### config.mk
export PLATFORM = ihp-sg13g2
export DESIGN_NAME = tdm_mux8
export DESIGN_NICKNAME = d
export VERILOG_FILES = /design/src/rtl/tdm_pkg.sv /design/src/rtl/tdm_next_ch.sv /design/src/rtl/tdm_mux8.sv
export SDC_FILE = /design/constraint.sdc
export NUM_CORES = 1
export LEC_CHECK = 0
export BUFFER_PORTS_ARGS = -buffer_cell sg13g2_buf_2
export CAP_MARGIN = 20
export CORE_UTILIZATION = 40
export CTS_CLUSTER_DIAMETER = 120
export CTS_CLUSTER_SIZE = 5
export DETAILED_ROUTE_END_ITERATION = 6
export PLACE_DENSITY_LB_ADDON = 0.2
export SYNTH_ARGS = -nofsm -noshare
export SYNTH_HDL_FRONTEND = slang
export SYNTH_SLANG_ARGS = --single-unit
export TNS_END_PERCENT = 50
### constraint.sdc
create_clock -name clk -period 1.6 [get_ports clk]
set_input_delay 0.24 -clock clk [delete_from_list [all_inputs] [get_ports clk]]
set_output_delay 0.24 -clock clk [all_outputs]
set_load 0.01 [all_outputs]
### src/rtl/tdm_pkg.sv
// ============================================================================
// Module   : tdm_pkg
// Purpose  : Shared constants and state type for the 8-channel TDM transmitter.
// Revision : 1.0  initial release
// ============================================================================
`default_nettype none

package tdm_pkg;

  localparam int NUM_CH = 8;
  localparam int SEL_W  = 3;

  typedef enum logic [0:0] {
    IDLE = 1'b0,
    SCAN = 1'b1
  } tdm_state_t;

endpackage

`default_nettype wire

### src/rtl/tdm_next_ch.sv
// ============================================================================
// Module   : tdm_next_ch
// Purpose  : Picks the lowest set mask bit, either from channel 0 or strictly
//            above the current index; flags whether any such channel exists.
// Revision : 1.0  initial release
// ============================================================================
`default_nettype none

module tdm_next_ch
  import tdm_pkg::*;
(
  input  logic [NUM_CH-1:0] mask_i,
  input  logic [SEL_W-1:0]  idx_i,
  input  logic              from_start_i,
  output logic [SEL_W-1:0]  nxt_o,
  output logic              found_o
);

  // Descending scan so the lowest qualifying channel is the one that sticks.
  always_comb begin
    nxt_o   = '0;
    found_o = 1'b0;
    for (int i = NUM_CH - 1; i >= 0; i--) begin
      if (mask_i[i] && (from_start_i || (SEL_W'(i) > idx_i))) begin
        nxt_o   = SEL_W'(i);
        found_o = 1'b1;
      end
    end
  end

endmodule

`default_nettype wire

### src/rtl/tdm_mux8.sv
// ============================================================================
// Module   : tdm_mux8
// Purpose  : Eight-channel TDM transmitter; snapshots channel bits per frame and
//            serialises them on 'a' with slot select {p,q,r}.
// Revision : 1.0  initial release
// ============================================================================
`default_nettype none

module tdm_mux8
  import tdm_pkg::*;
#(
  parameter int DWELL         = 1,
  parameter bit SKIP_DISABLED = 1'b1
)
(
  input  logic              clk,
  input  logic              rst_n,
  input  logic              en,
  input  logic [NUM_CH-1:0] ch_in,
  input  logic [NUM_CH-1:0] ch_mask,
  output logic              a,
  output logic              p,
  output logic              q,
  output logic              r,
  output logic              frame_start,
  output logic              busy
);

  localparam logic [7:0] DWELL_LAST = 8'(DWELL - 1);

  tdm_state_t        state_q, state_d;
  logic [NUM_CH-1:0] data_q, data_d;
  logic [NUM_CH-1:0] mask_q, mask_d;
  logic [SEL_W-1:0]  idx_q, idx_d;
  logic [7:0]        dwell_q, dwell_d;
  logic              a_q, a_d;
  logic              fs_q, fs_d;
  logic              busy_q, busy_d;

  logic [NUM_CH-1:0] w_start_mask;
  logic [NUM_CH-1:0] w_scan_mask;
  logic [SEL_W-1:0]  w_first_idx;
  logic              w_first_found;
  logic [SEL_W-1:0]  w_adv_idx;
  logic              w_adv_found;
  logic              w_start;
  logic              w_slot_end;
  logic              w_new_frame;

  // With skipping off every channel owns a slot; only 'a' honours the mask.
  assign w_start_mask = SKIP_DISABLED ? ch_mask : '1;
  assign w_scan_mask  = SKIP_DISABLED ? mask_q  : '1;

  tdm_next_ch u_first (
    .mask_i       (w_start_mask),
    .idx_i        ('0),
    .from_start_i (1'b1),
    .nxt_o        (w_first_idx),
    .found_o      (w_first_found)
  );

  tdm_next_ch u_adv (
    .mask_i       (w_scan_mask),
    .idx_i        (idx_q),
    .from_start_i (1'b0),
    .nxt_o        (w_adv_idx),
    .found_o      (w_adv_found)
  );

  assign w_start    = en & w_first_found;
  assign w_slot_end = (dwell_q == DWELL_LAST);

  always_ff @(posedge clk or negedge rst_n) begin
    if (!rst_n) begin
      state_q <= IDLE;
      data_q  <= '0;
      mask_q  <= '0;
      idx_q   <= '0;
      dwell_q <= '0;
      a_q     <= 1'b0;
      fs_q    <= 1'b0;
      busy_q  <= 1'b0;
    end else begin
      state_q <= state_d;
      data_q  <= data_d;
      mask_q  <= mask_d;
      idx_q   <= idx_d;
      dwell_q <= dwell_d;
      a_q     <= a_d;
      fs_q    <= fs_d;
      busy_q  <= busy_d;
    end
  end

  always_comb begin
    state_d     = state_q;
    data_d      = data_q;
    mask_d      = mask_q;
    idx_d       = idx_q;
    dwell_d     = dwell_q;
    w_new_frame = 1'b0;
    case (state_q)
      IDLE: begin
        if (w_start) begin
          state_d     = SCAN;
          w_new_frame = 1'b1;
        end
      end
      SCAN: begin
        if (!w_slot_end) begin
          dwell_d = dwell_q + 8'd1;
        end else if (w_adv_found) begin
          idx_d   = w_adv_idx;
          dwell_d = '0;
        end else if (w_start) begin
          w_new_frame = 1'b1;
        end else begin
          state_d = IDLE;
          dwell_d = '0;
        end
      end
      default: state_d = IDLE;
    endcase
    // Frame snapshot: later input changes stay invisible until the next frame.
    if (w_new_frame) begin
      data_d  = ch_in;
      mask_d  = ch_mask;
      idx_d   = w_first_idx;
      dwell_d = '0;
    end
  end

  always_comb begin
    a_d    = (state_d == SCAN) ? (data_d[idx_d] & mask_d[idx_d]) : 1'b0;
    fs_d   = w_new_frame;
    busy_d = (state_d == SCAN);
  end

  assign a           = a_q;
  assign p           = idx_q[2];
  assign q           = idx_q[1];
  assign r           = idx_q[0];
  assign frame_start = fs_q;
  assign busy        = busy_q;

endmodule

`default_nettype wire

==> results of run 1 <==
==> final timing paths <==
check | start | endpoint | slack (ns) | cells past startpoint
worst max-delay path | dwell_q[5]$_DFFE_PN0P_ | a$_DFF_PN0_ | -0.009 | 12
worst min-delay path | ch_in[4] | data_q[4]$_DFF_PN0_ | 0.22 | 2
worst max register to register | dwell_q[5]$_DFFE_PN0P_ | a$_DFF_PN0_ | -0.009 | 12
worst min register to register | data_q[7]$_DFF_PN0_ | data_q[7]$_DFF_PN0_ | 0.32 | 1
max in group asynchronous | rst_n | a$_DFF_PN0_ | 0.94 | 3
min in group asynchronous | rst_n | frame_start$_DFF_PN0_ | 0.26 | 1
==> worst reg2reg max path: stages, from the launching register on <==
cell	delay, ns
dfrbpq_1	0.19
nor4_2	0.17
buf_1	0.11
nand3_1	0.09
buf_4	0.11
o21ai_1	0.11
buf_2	0.12
nand3b_1	0.09
o21ai_1	0.05
buf_2	0.12
o21ai_1	0.08
mux4_1	0.20
nor2_2	0.05
==> sequential cells by signal (all words and copies together) (netlist names) <==
name,flops
data_q,8
busy,1
a,1
dwell_q,8
frame_start,1
idx_q,3
mask_q,8
==> power by group through the flow <==
stage | combinational [uW] | sequential [uW] | clock, uW
floorplan | 694 | 1620 | 0
global placement | 1120 | 1610 | 0
detailed placement | 1130 | 1610 | 0
CTS | 1170 | 1610 | 403
global route | 1330 | 1640 | 440
finish | 1180 | 1610 | 390
==> synth_stat cells, drive strengths merged <==
library cell / number
and3: 1
nand2b: 2
nand3b: 1
nor2: 14
or4: 1
buf: 5
nor3: 3
o21ai: 22
nand4: 2
mux4: 1
nor2b: 7
xor2: 5
mux2: 20
nand2: 20
a21o: 4
xnor2: 2
a21oi: 6
and2: 2
dfrbpq: 30
a22oi: 5
inv: 11
nand3: 14
nor4: 4
or2: 5
==> per-layer routing <==
| layer | up-vias | track usage |
|---|---|---|
| Metal2 | 759 | 0.152 |
| Metal5 | - | 0 |
| Metal4 | 0 | 0 |
| Metal3 | 39 | 0.105 |
| Metal1 | 895 | - |
==> repair_timing <==
action                                  4_1_cts  5_1_grt
resized for setup                             4        0
endpoints found under the hold margin         0        0
pin swaps                                     6        2
hold buffers                                  0        0
endpoints found under the setup margin        1        9
setup buffers                                11        6
==> kinds of logic (layout without fill, tap and decap cells) <==
| family | count (synthesis) | after routing | share of synthesized area |
|---|---|---|---|
| buffers and inverters | 16 | 123 | 0.0448 |
| AND/OR/NAND/NOR | 76 | 76 | 0.216 |
| multiplexers | 21 | 21 | 0.129 |
| XOR/XNOR | 7 | 7 | 0.0321 |
| AO/OA/AOI/OAI | 37 | 37 | 0.114 |
| flip-flops | 30 | 30 | 0.465 |
==> stage by stage <==
| stage | total power, uW | setup slack (ns) | hold slack, ns | cell area (um2) | instances |
|---|---|---|---|---|---|
| 4_1_cts | 3180 | -0.00752 | 0.209 | 4050 | 291 |
| 6_report | 3180 | -0.00890 | 0.222 | 4070 | 294 |
| 3_5_place_dp | 2740 | -0.102 | 0.311 | 3820 | 270 |
| 2_1_floorplan | 2310 | 0.0133 | 0.298 | 3160 | 187 |
| 3_3_place_gp | 2740 | -0.0549 | 0.310 | 3820 | 270 |
| 5_1_grt | 3400 | -0.152 | 0.200 | 4070 | 294 |
==> cell type report <==
type / instances / area [um2] / area share
clock buffer: 9 / 131 / 0.0321
multi-input combinational: 141 / 1550 / 0.381
inverter: 11 / 72.6 / 0.0178
clock inverter: 2 / 10.9 / 0.00267
timing repair buffer: 101 / 831 / 0.204
sequential: 30 / 1470 / 0.362
==> flow_metrics.env, run 1 <==
export IMPL_outcome="complete, but fails checks"
export IMPL_violations="negative setup slack"
export IMPL_switching_power_uw=861
export IMPL_cts_buffers_inserted=9
export IMPL_fin_crit_sh=1.01
export IMPL_die_area_um2=15300
export IMPL_yosysUniqueCellTypes=33
export IMPL_synth_net_count=206
export IMPL_max_stage_delay_ns=0.20
export IMPL_hold_path_class="input pin to flop"
export IMPL_switching_share=0.271
export IMPL_wirelength_um=6460
export IMPL_rows=23
export IMPL_antenna_left=0
export IMPL_start_util=0.412
export IMPL_synth_seq_cells=30
export IMPL_hold_viol=0
export IMPL_combPwrFrac=0.372
export IMPL_port_buffers=24
export IMPL_power_leakage_uw=0.243
export IMPL_pwr_density_cell_nw_per_um2=781
export IMPL_place_gp_congestion=0.465
export IMPL_syn2layout_area_growth_pct=28.8
export IMPL_synth_area_leaders="dfrbpq_1 (47%), mux2_1 (9.8%), o21ai_1 (6.3%)"
export IMPL_fillers=462
export IMPL_firstDrtPassIters=4
export IMPL_ir_drop_mv=5.77
export IMPL_grt_pass1_vias=1777
export IMPL_final_util=0.530
export IMPL_syn_area_um2=3160
export IMPL_setup_tns_ns=-0.00890
export IMPL_metal2_length_um=3280
export IMPL_ys_warn_count=1
export IMPL_finalNetCount=313
export IMPL_crit_type="flop to flop"
export IMPL_crit_arrival_ns=1.71
export IMPL_setup_slack_ns=-0.00890
export IMPL_max_cap_violations=0
export IMPL_cp_start_kind="flop"
export IMPL_antenna_found_initial=0
export IMPL_drt_iter0_markers=79
export IMPL_vias=1693
export IMPL_clockPowerShare=0.123
export IMPL_route_top_layer_used="Metal4"
export IMPL_final_cell_mix="buf_1 (69), dfrbpq_1 (28), buf_2 (28)"
export IMPL_cts_tree="done"
export IMPL_slew_headroom=0.899
export IMPL_cts_sinks=30
export IMPL_setup_viol=1
export IMPL_root_buffer="buf_4"
export IMPL_critPathBufInv=4
export IMPL_drc_errors=0
export IMPL_avgSynthCellArea_um2=16.9
export IMPL_synthCells=187
export IMPL_clkTransAtPathRegs_ns=0.04
export IMPL_drt_vias_per_instance=5.76
export IMPL_n_antenna_cell=0
export IMPL_pwr_share_seq=0.505
export IMPL_die_x_um=124
export IMPL_period_minus_slack_ns=1.61
export IMPL_dp_hpwl_um=5010
export IMPL_clock_fmax_mhz=622
export IMPL_h_tree_depth=3
export IMPL_clk_path_buf_depth=2
export IMPL_synth_largest_area_cell="dfrbpq_1"
export IMPL_finalClockSkew_ns=0.00566
export IMPL_chipHeight_um=124
export IMPL_synth_top_area_frac=0.465
export IMPL_endpoint_kind="flop"
export IMPL_cp_required_ns=1.70
export IMPL_crit_path_frequent_cell="o21ai_1"
export IMPL_nWellTaps=0
export IMPL_path_cells="nor4_2, buf_1, nand3_1, buf_4, o21ai_1, buf_2, nand3b_1, o21ai_1, buf_2, o21ai_1, mux4_1, nor2_2"
export IMPL_p_int_uw=2320
export IMPL_grt_overflow=0
export IMPL_cpMaxStageDelayCell="mux4_1"
export IMPL_maxSlewViolCount=0
export IMPL_clock_latency_ns=0.22
export IMPL_core_area_um2=7680
export IMPL_crit_family="buffers and inverters"
export IMPL_worst_path_max_fanout=6
export IMPL_drv_fanout=0
export IMPL_grtUsageTotal=0.0626
export IMPL_seq_area_frac_synth=0.465
export IMPL_drive_above_1_share=0.180
export IMPL_worst_slew_pin_slew_ns=0.254
export IMPL_grt_pass1_wl_um=10900
export IMPL_rsz0062_at_grt="true"
export IMPL_wl_per_cell_um=22.0
export IMPL_wl_metal3_um=3020
export IMPL_route_metal4_wl_um=160
export IMPL_grt_max_degree=9
export IMPL_boundaryPins=25
export IMPL_final_common_cell="buf_1"
No activity file was read; power rests on OpenSTA's default activity.
==> run 2: changes to the inputs <==
Settings changed: CORE_UTILIZATION 40 to 29.
Clock period 1.6 ns to 1.7 ns, I/O delays scaled along.
==> run 2 against run 1 <==
  * The run now ends clean
  * Die area rose by 27%
  * Via count fell by 7.3%
  * Core utilization is 16 points lower
  * Wire length increased by 1.2%
  * Maximum frequency is 2.6% lower
  * Cell count down 8.5%
  * Setup slack improved by 0.057 ns
  * Cell area down 5.0%
  * Combinational power down 14%
  * Sequential share of layout area is 2.1 points higher
  * Critical path depth decreased by 2
  * Non-clock buffer count decreased by 25
  * Critical path type unchanged
==> flow_metrics.env, run 2 (synthesis gave the netlist of run 1 again) <==
export IMPL_grtUsageTotal=0.0500
export IMPL_antenna_left=0
export IMPL_power_leakage_uw=0.433
export IMPL_combPwrFrac=0.346
export IMPL_grt_overflow=0
export IMPL_worst_path_max_fanout=7
export IMPL_endpoint_kind="flop"
export IMPL_fin_crit_sh=0.972
export IMPL_pwr_share_seq=0.525
export IMPL_chipHeight_um=139
export IMPL_core_area_um2=10600
export IMPL_start_util=0.299
export IMPL_clk_path_buf_depth=2
export IMPL_crit_path_frequent_cell="o21ai_1"
export IMPL_grt_max_degree=9
export IMPL_route_top_layer_used="Metal4"
export IMPL_cp_depth=10
export IMPL_clockPowerShare=0.129
export IMPL_cp_start_kind="flop"
export IMPL_grt_pass1_vias=1724
export IMPL_cts_sinks=30
export IMPL_cp_required_ns=1.81
export IMPL_fillers=709
export IMPL_reg_top3="data_q x8, dwell_q x8, mask_q x8"
export IMPL_worst_r2r_cell_count=10
export IMPL_setup_viol=0
export IMPL_drt_iter0_markers=70
export IMPL_syn2layout_area_growth_pct=22.4
export IMPL_whs_ns=0.229
export IMPL_crit_arrival_ns=1.76
export IMPL_drv_fanout=0
export IMPL_wl_per_cell_um=24.3
export IMPL_fin_cells=269
export IMPL_p_int_uw=2120
export IMPL_crit_type="flop to flop"
export IMPL_switching_power_uw=792
export IMPL_maxSlewViolCount=0
export IMPL_rsz0062_at_grt="true"
export IMPL_switching_share=0.272
export IMPL_reg2reg_to="a$_DFF_PN0_"
export IMPL_drc_errors=0
export IMPL_max_cap_violations=0
export IMPL_n_antenna_cell=0
export IMPL_clkTransAtPathRegs_ns=0.04
export IMPL_period_minus_slack_ns=1.65
export IMPL_design_area_um2=3870
export IMPL_grt_pass1_wl_um=10600
export IMPL_rrSetupSlack_ns=0.05
export IMPL_cts_buffers_inserted=9
export IMPL_ir_drop_mv=7.18
export IMPL_antenna_found_initial=0
export IMPL_cts_hold_buf=0
export IMPL_port_buffers=24
export IMPL_cpMaxStageDelayCell="mux4_1"
export IMPL_critPathBufInv=2
export IMPL_finalNetCount=288
export IMPL_finalClockSkew_ns=0.00899
export IMPL_firstDrtPassIters=4
export IMPL_rows=27
export IMPL_hold_path_class="input pin to flop"
export IMPL_drive_above_1_share=0.197
export IMPL_hold_viol=0
export IMPL_clock_fmax_mhz=605
export IMPL_wirelength_um=6540
export IMPL_path_cells="nor4_2, and2_1, nand3_1, o21ai_1, buf_4, inv_8, or4_1, o21ai_1, mux4_1, nor2_2"
export IMPL_outcome="completed"
export IMPL_h_tree_depth=3
export IMPL_r2r_start="dwell_q[2]$_DFFE_PN0P_"
export IMPL_final_util=0.366
export IMPL_vias=1569
export IMPL_die_x_um=139
export IMPL_dp_hpwl_um=5270
export IMPL_metal2_length_um=3500
export IMPL_route_metal4_wl_um=87
export IMPL_cts_tree="done"
export IMPL_max_stage_delay_ns=0.28
export IMPL_boundaryPins=25
export IMPL_crit_family="simple AND/OR/NAND/NOR gates"
export IMPL_final_common_cell="buf_1"
export IMPL_wl_metal3_um=2960
export IMPL_final_cell_mix="buf_1 (48), buf_2 (26), dfrbpq_1 (23)"
export IMPL_clock_latency_ns=0.22
export IMPL_placed_cells=252
export IMPL_root_buffer="buf_4"
export IMPL_worst_slew_pin_slew_ns=0.268
export IMPL_drt_vias_per_instance=5.83
export IMPL_nWellTaps=0
export IMPL_crit_end="a$_DFF_PN0_"
export IMPL_pwr_density_cell_nw_per_um2=753
export IMPL_worstSetupStartpoint="dwell_q[2]$_DFFE_PN0P_"
export IMPL_place_gp_congestion=0.478
export IMPL_placed_area_um2=3670
export IMPL_slew_headroom=0.893
export IMPL_die_area_um2=19400
==> run 2: per-stage QoR <==
step / setup TNS, ns / total power [uW] / worst slack, ns
after floorplan: 0 / 2180 / 0.113
after global placement: -0.0400 / 2510 / -0.0400
after detailed placement: -0.0676 / 2510 / -0.0676
after CTS: 0 / 2910 / 0.0100
after global routing: -0.101 / 3120 / -0.101
final: 0 / 2910 / 0.0482
==> run 2: area by class of cell <==
class,instances,area (um2),share of cell area
inverter,11,72.6,0.0188
sequential,30,1480,0.383
clock buffer,9,131,0.0338
timing repair buffer,76,622,0.161
clock inverter,2,10.9,0.00281
multi-input combinational,141,1550,0.401
==> run 2: worst min-delay path by stage <==
stage	startpoint	endpoint	slack, ns	depth (start not counted)
2_1_floorplan	mask_q[6]$_DFF_PN0_	mask_q[6]$_DFF_PN0_	0.30	2
3_3_place_gp	data_q[4]$_DFF_PN0_	data_q[4]$_DFF_PN0_	0.31	1
3_5_place_dp	data_q[0]$_DFF_PN0_	data_q[0]$_DFF_PN0_	0.31	1
4_1_cts	ch_in[4]	data_q[4]$_DFF_PN0_	0.22	2
5_1_grt	ch_in[4]	data_q[4]$_DFF_PN0_	0.21	2
6_report	ch_in[4]	data_q[4]$_DFF_PN0_	0.23	2
==> run 2: per-layer routing <==
| layer | up-vias | GRT usage |
|---|---|---|
| Metal5 | - | 0 |
| Metal1 | 850 | - |
| Metal2 | 699 | 0.124 |
| Metal3 | 20 | 0.0812 |
| Metal4 | 0 | 0 |
==> run 2: worst reg2reg max path: stages, from the launching register on <==
cell      delay (ns)
dfrbpq_1        0.20
nor4_2          0.15
and2_1          0.14
nand3_1         0.09
o21ai_1         0.17
buf_4           0.17
inv_8           0.04
or4_1           0.16
o21ai_1         0.09
mux4_1          0.28
nor2_2          0.05
==> run 2: power groups by stage <==
stage | combinational [uW] | sequential [uW] | clock, uW
final | 1010 | 1530 | 376
after global routing | 1140 | 1560 | 417
after CTS | 997 | 1520 | 388
after detailed placement | 975 | 1530 | 0
after global placement | 977 | 1530 | 0
after floorplan | 653 | 1520 | 0
==> run 2: what timing repair did <==
| item | 4_1_cts | 5_1_grt |
|---|---|---|
| endpoints found under the setup margin | 1 | 1 |
| resized for setup | 3 | 5 |
| pin swaps | 3 | 8 |
| setup buffers | 4 | 2 |
| cloned | 0 | 0 |
==> run 3: changes to the inputs <==
Settings changed: ABC_AREA set to 1.
==> run 3 against run 2 <==
  * Setup slack better by 0.031 ns
  * Synthesized area is 6.0% lower
  * Cell area is 7.2% lower
  * Register-to-register slack better by 0.03 ns
  * Power is 10% lower
  * Sequential share of layout area is 2.8 points higher
  * Critical endpoint unchanged
  * Largest cell class is now sequential cells
==> flow_metrics.env, run 3 <==
export IMPL_register_area_um2=1480
export IMPL_worst_slew_pin_slew_ns=0.228
export IMPL_chipHeight_um=136
export IMPL_synth_seq_cells=30
export IMPL_pwr_share_seq=0.569
export IMPL_start_util=0.300
export IMPL_drt_iter0_markers=81
export IMPL_drv_fanout=0
export IMPL_synth_area_leaders="dfrbpq_1 (49%), nand2_1 (15%), inv_1 (4.0%)"
export IMPL_firstDrtPassIters=4
export IMPL_maxSlewViolCount=0
export IMPL_grt_pass1_vias=1504
export IMPL_design_area_um2=3590
export IMPL_syn_area_um2=2970
export IMPL_slew_headroom=0.909
export IMPL_critPathBufInv=2
export IMPL_antenna_found_initial=0
export IMPL_switching_share=0.270
export IMPL_crit_arrival_ns=1.73
export IMPL_die_x_um=136
export IMPL_switching_power_uw=707
export IMPL_vias=1488
export IMPL_fin_cells=272
export IMPL_fillers=695
export IMPL_cts_buffers_inserted=9
export IMPL_cts_hold_buf=0
export IMPL_ir_drop_mv=7.07
export IMPL_max_cap_violations=0
export IMPL_wl_per_cell_um=21.0
export IMPL_die_area_um2=18600
export IMPL_wirelength_um=5730
export IMPL_synth_xor_area_frac=0.00977
export IMPL_finalClockSkew_ns=0.00465
export IMPL_final_common_cell="nand2_1"
export IMPL_synthMuxAreaShare=0
export IMPL_path_cells="nand3_1, a21oi_2, nand3_1, nand2_2, nand3_1, buf_8, buf_1, o21ai_1, nand2_1, nand2_1, nand3_1, nand3_1, nor2b_1"
export IMPL_grt_max_degree=9
export IMPL_multi_input_area_um2=1300
export IMPL_clkTransAtPathRegs_ns=0.04
export IMPL_dp_hpwl_um=4450
export IMPL_p_int_uw=1910
export IMPL_synth_net_count=227
export IMPL_drc_errors=0
export IMPL_clockPowerShare=0.142
export IMPL_reg_top3="data_q x8, dwell_q x8, mask_q x8"
export IMPL_power_leakage_uw=0.402
export IMPL_cts_tree="done"
export IMPL_core_area_um2=9910
export IMPL_ys_warn_count=1
export IMPL_clock_latency_ns=0.23
export IMPL_max_stage_delay_ns=0.23
export IMPL_synth_common_cells="nand2_1 (63), dfrbpq_1 (30), inv_1 (22)"
export IMPL_yosysUniqueCellTypes=23
export IMPL_synth_comb_area_leader="simple AND/OR/NAND/NOR gates"
export IMPL_finalNetCount=291
export IMPL_pwr_density_cell_nw_per_um2=728
export IMPL_grt_overflow=0
export IMPL_worst_path_max_fanout=7
export IMPL_crit_type="flop to flop"
export IMPL_seq_area_frac_synth=0.495
export IMPL_cp_start_kind="flop"
export IMPL_placed_cells=242
export IMPL_root_buffer="buf_4"
export IMPL_cts_sinks=30
export IMPL_crit_family="simple AND/OR/NAND/NOR gates"
export IMPL_final_util=0.362
export IMPL_nWellTaps=0
export IMPL_port_buffers=24
export IMPL_clock_fmax_mhz=617
export IMPL_rows=26
export IMPL_whs_ns=0.215
export IMPL_outcome="completed"
export IMPL_drt_vias_per_instance=5.47
export IMPL_boundaryPins=25
export IMPL_placed_area_um2=3250
export IMPL_combPwrFrac=0.289
export IMPL_final_cell_mix="nand2_1 (60), buf_1 (29), dfrbpq_1 (27)"
export IMPL_cp_required_ns=1.81
export IMPL_yosysMostFrequentCell="nand2_1"
export IMPL_hold_viol=0
export IMPL_avgSynthCellArea_um2=14.3
export IMPL_hold_path_class="input pin to flop"
export IMPL_n_antenna_cell=0
export IMPL_syn2layout_area_growth_pct=20.9
export IMPL_synth_ff_type="dfrbpq_1"
export IMPL_place_gp_congestion=0.454
export IMPL_grtUsageTotal=0.0456
export IMPL_cpMaxStageDelayCell="dfrbpq_2"
export IMPL_antenna_left=0
export IMPL_endpoint_kind="flop"
export IMPL_rsz0062_at_grt="true"
export IMPL_drive_above_1_share=0.217
export IMPL_setup_viol=0
export IMPL_period_minus_slack_ns=1.62
export IMPL_setup_tns_ns=0
export IMPL_crit_path_frequent_cell="nand3_1"
export IMPL_synthCells=208
export IMPL_clk_path_buf_depth=2
export IMPL_h_tree_depth=3
export IMPL_fin_crit_sh=0.953
export IMPL_grt_pass1_wl_um=8960
export IMPL_synth_largest_area_cell="dfrbpq_1"
export IMPL_synth_top_area_frac=0.495
export IMPL_synth_compound_area_frac=0.0873
export IMPL_yosys_area_share_simple=0.329
run 3: cell count changes after synthesis, moves of 4 or more:
cell and delta:
nand2_1 +44, mux2_1 -17, inv_1 +12, o21ai_1 -9
nor3_1 +5, xor2_1 -5, a21o_1 -4, a21oi_1 +4
or2_1 -4
run 3: area by class of cell:
class	count	area share
repair buffers	58	0.152
multi-input cells	149	0.361
clock inverters	2	0.00303
flip-flops and latches	30	0.411
clock buffers	9	0.0364
inverters	24	0.0374
run 3: tightest hold or removal path: stages:
cell     delay, ns
buf_2         0.06
nand2_1       0.03
nand2_1       0.06
run 3: what timing repair did:
| item | 4_1_cts | 5_1_grt |
|---|---|---|
| setup buffers | 0 | 19 |
| endpoints found under the setup margin | 0 | 1 |
| gates resized for setup | 0 | 12 |
run 3: final timing paths:
check	start	endpoint	slack [ns]	cells after the start
max in group asynchronous	rst_n	mask_q[3]$_DFF_PN0_	1.00	3
min reg2reg	data_q[5]$_DFF_PN0_	data_q[5]$_DFF_PN0_	0.30	2
min	ch_in[4]	data_q[4]$_DFF_PN0_	0.22	3
max	idx_q[1]$_DFF_PN0_	a$_DFF_PN0_	0.08	13
max reg2reg	idx_q[1]$_DFF_PN0_	a$_DFF_PN0_	0.08	13
min in group asynchronous	rst_n	dwell_q[1]$_DFFE_PN0P_	0.24	1
run 3: stage by stage:
stage | setup slack [ns] | total power [uW]
6_report | 0.0791 | 2620
5_1_grt | -0.0598 | 2790
4_1_cts | 0.00137 | 2530
3_5_place_dp | 0.0142 | 2160
3_3_place_gp | -0.00570 | 2160
2_1_floorplan | 0.291 | 1950
run 3: logic make-up (layout without fill, tap and decap cells):
group           count (synthesis)  after routing
compound gates                 27             27
buf+inv                        29             93
simple gates                  120            120
xor+xnor                        2              2
flops                          30             30
run 3: layer usage:
metal	part of all wire	wire, um	GRT usage	up-vias
Metal1	-	-	-	813
Metal3	0.43	2490	0.0731	20
Metal5	0	0	0	-
Metal2	0.54	3110	0.114	655
Metal4	0.022	126	0	0
run 3: power by group through the flow:
stage	clock network [uW]	logic, uW	registers (uW)
final	372	755	1490
after global routing	420	860	1510
after CTS	384	672	1480
after detailed placement	0	668	1490
after global placement	0	676	1490
after floorplan	0	485	1460
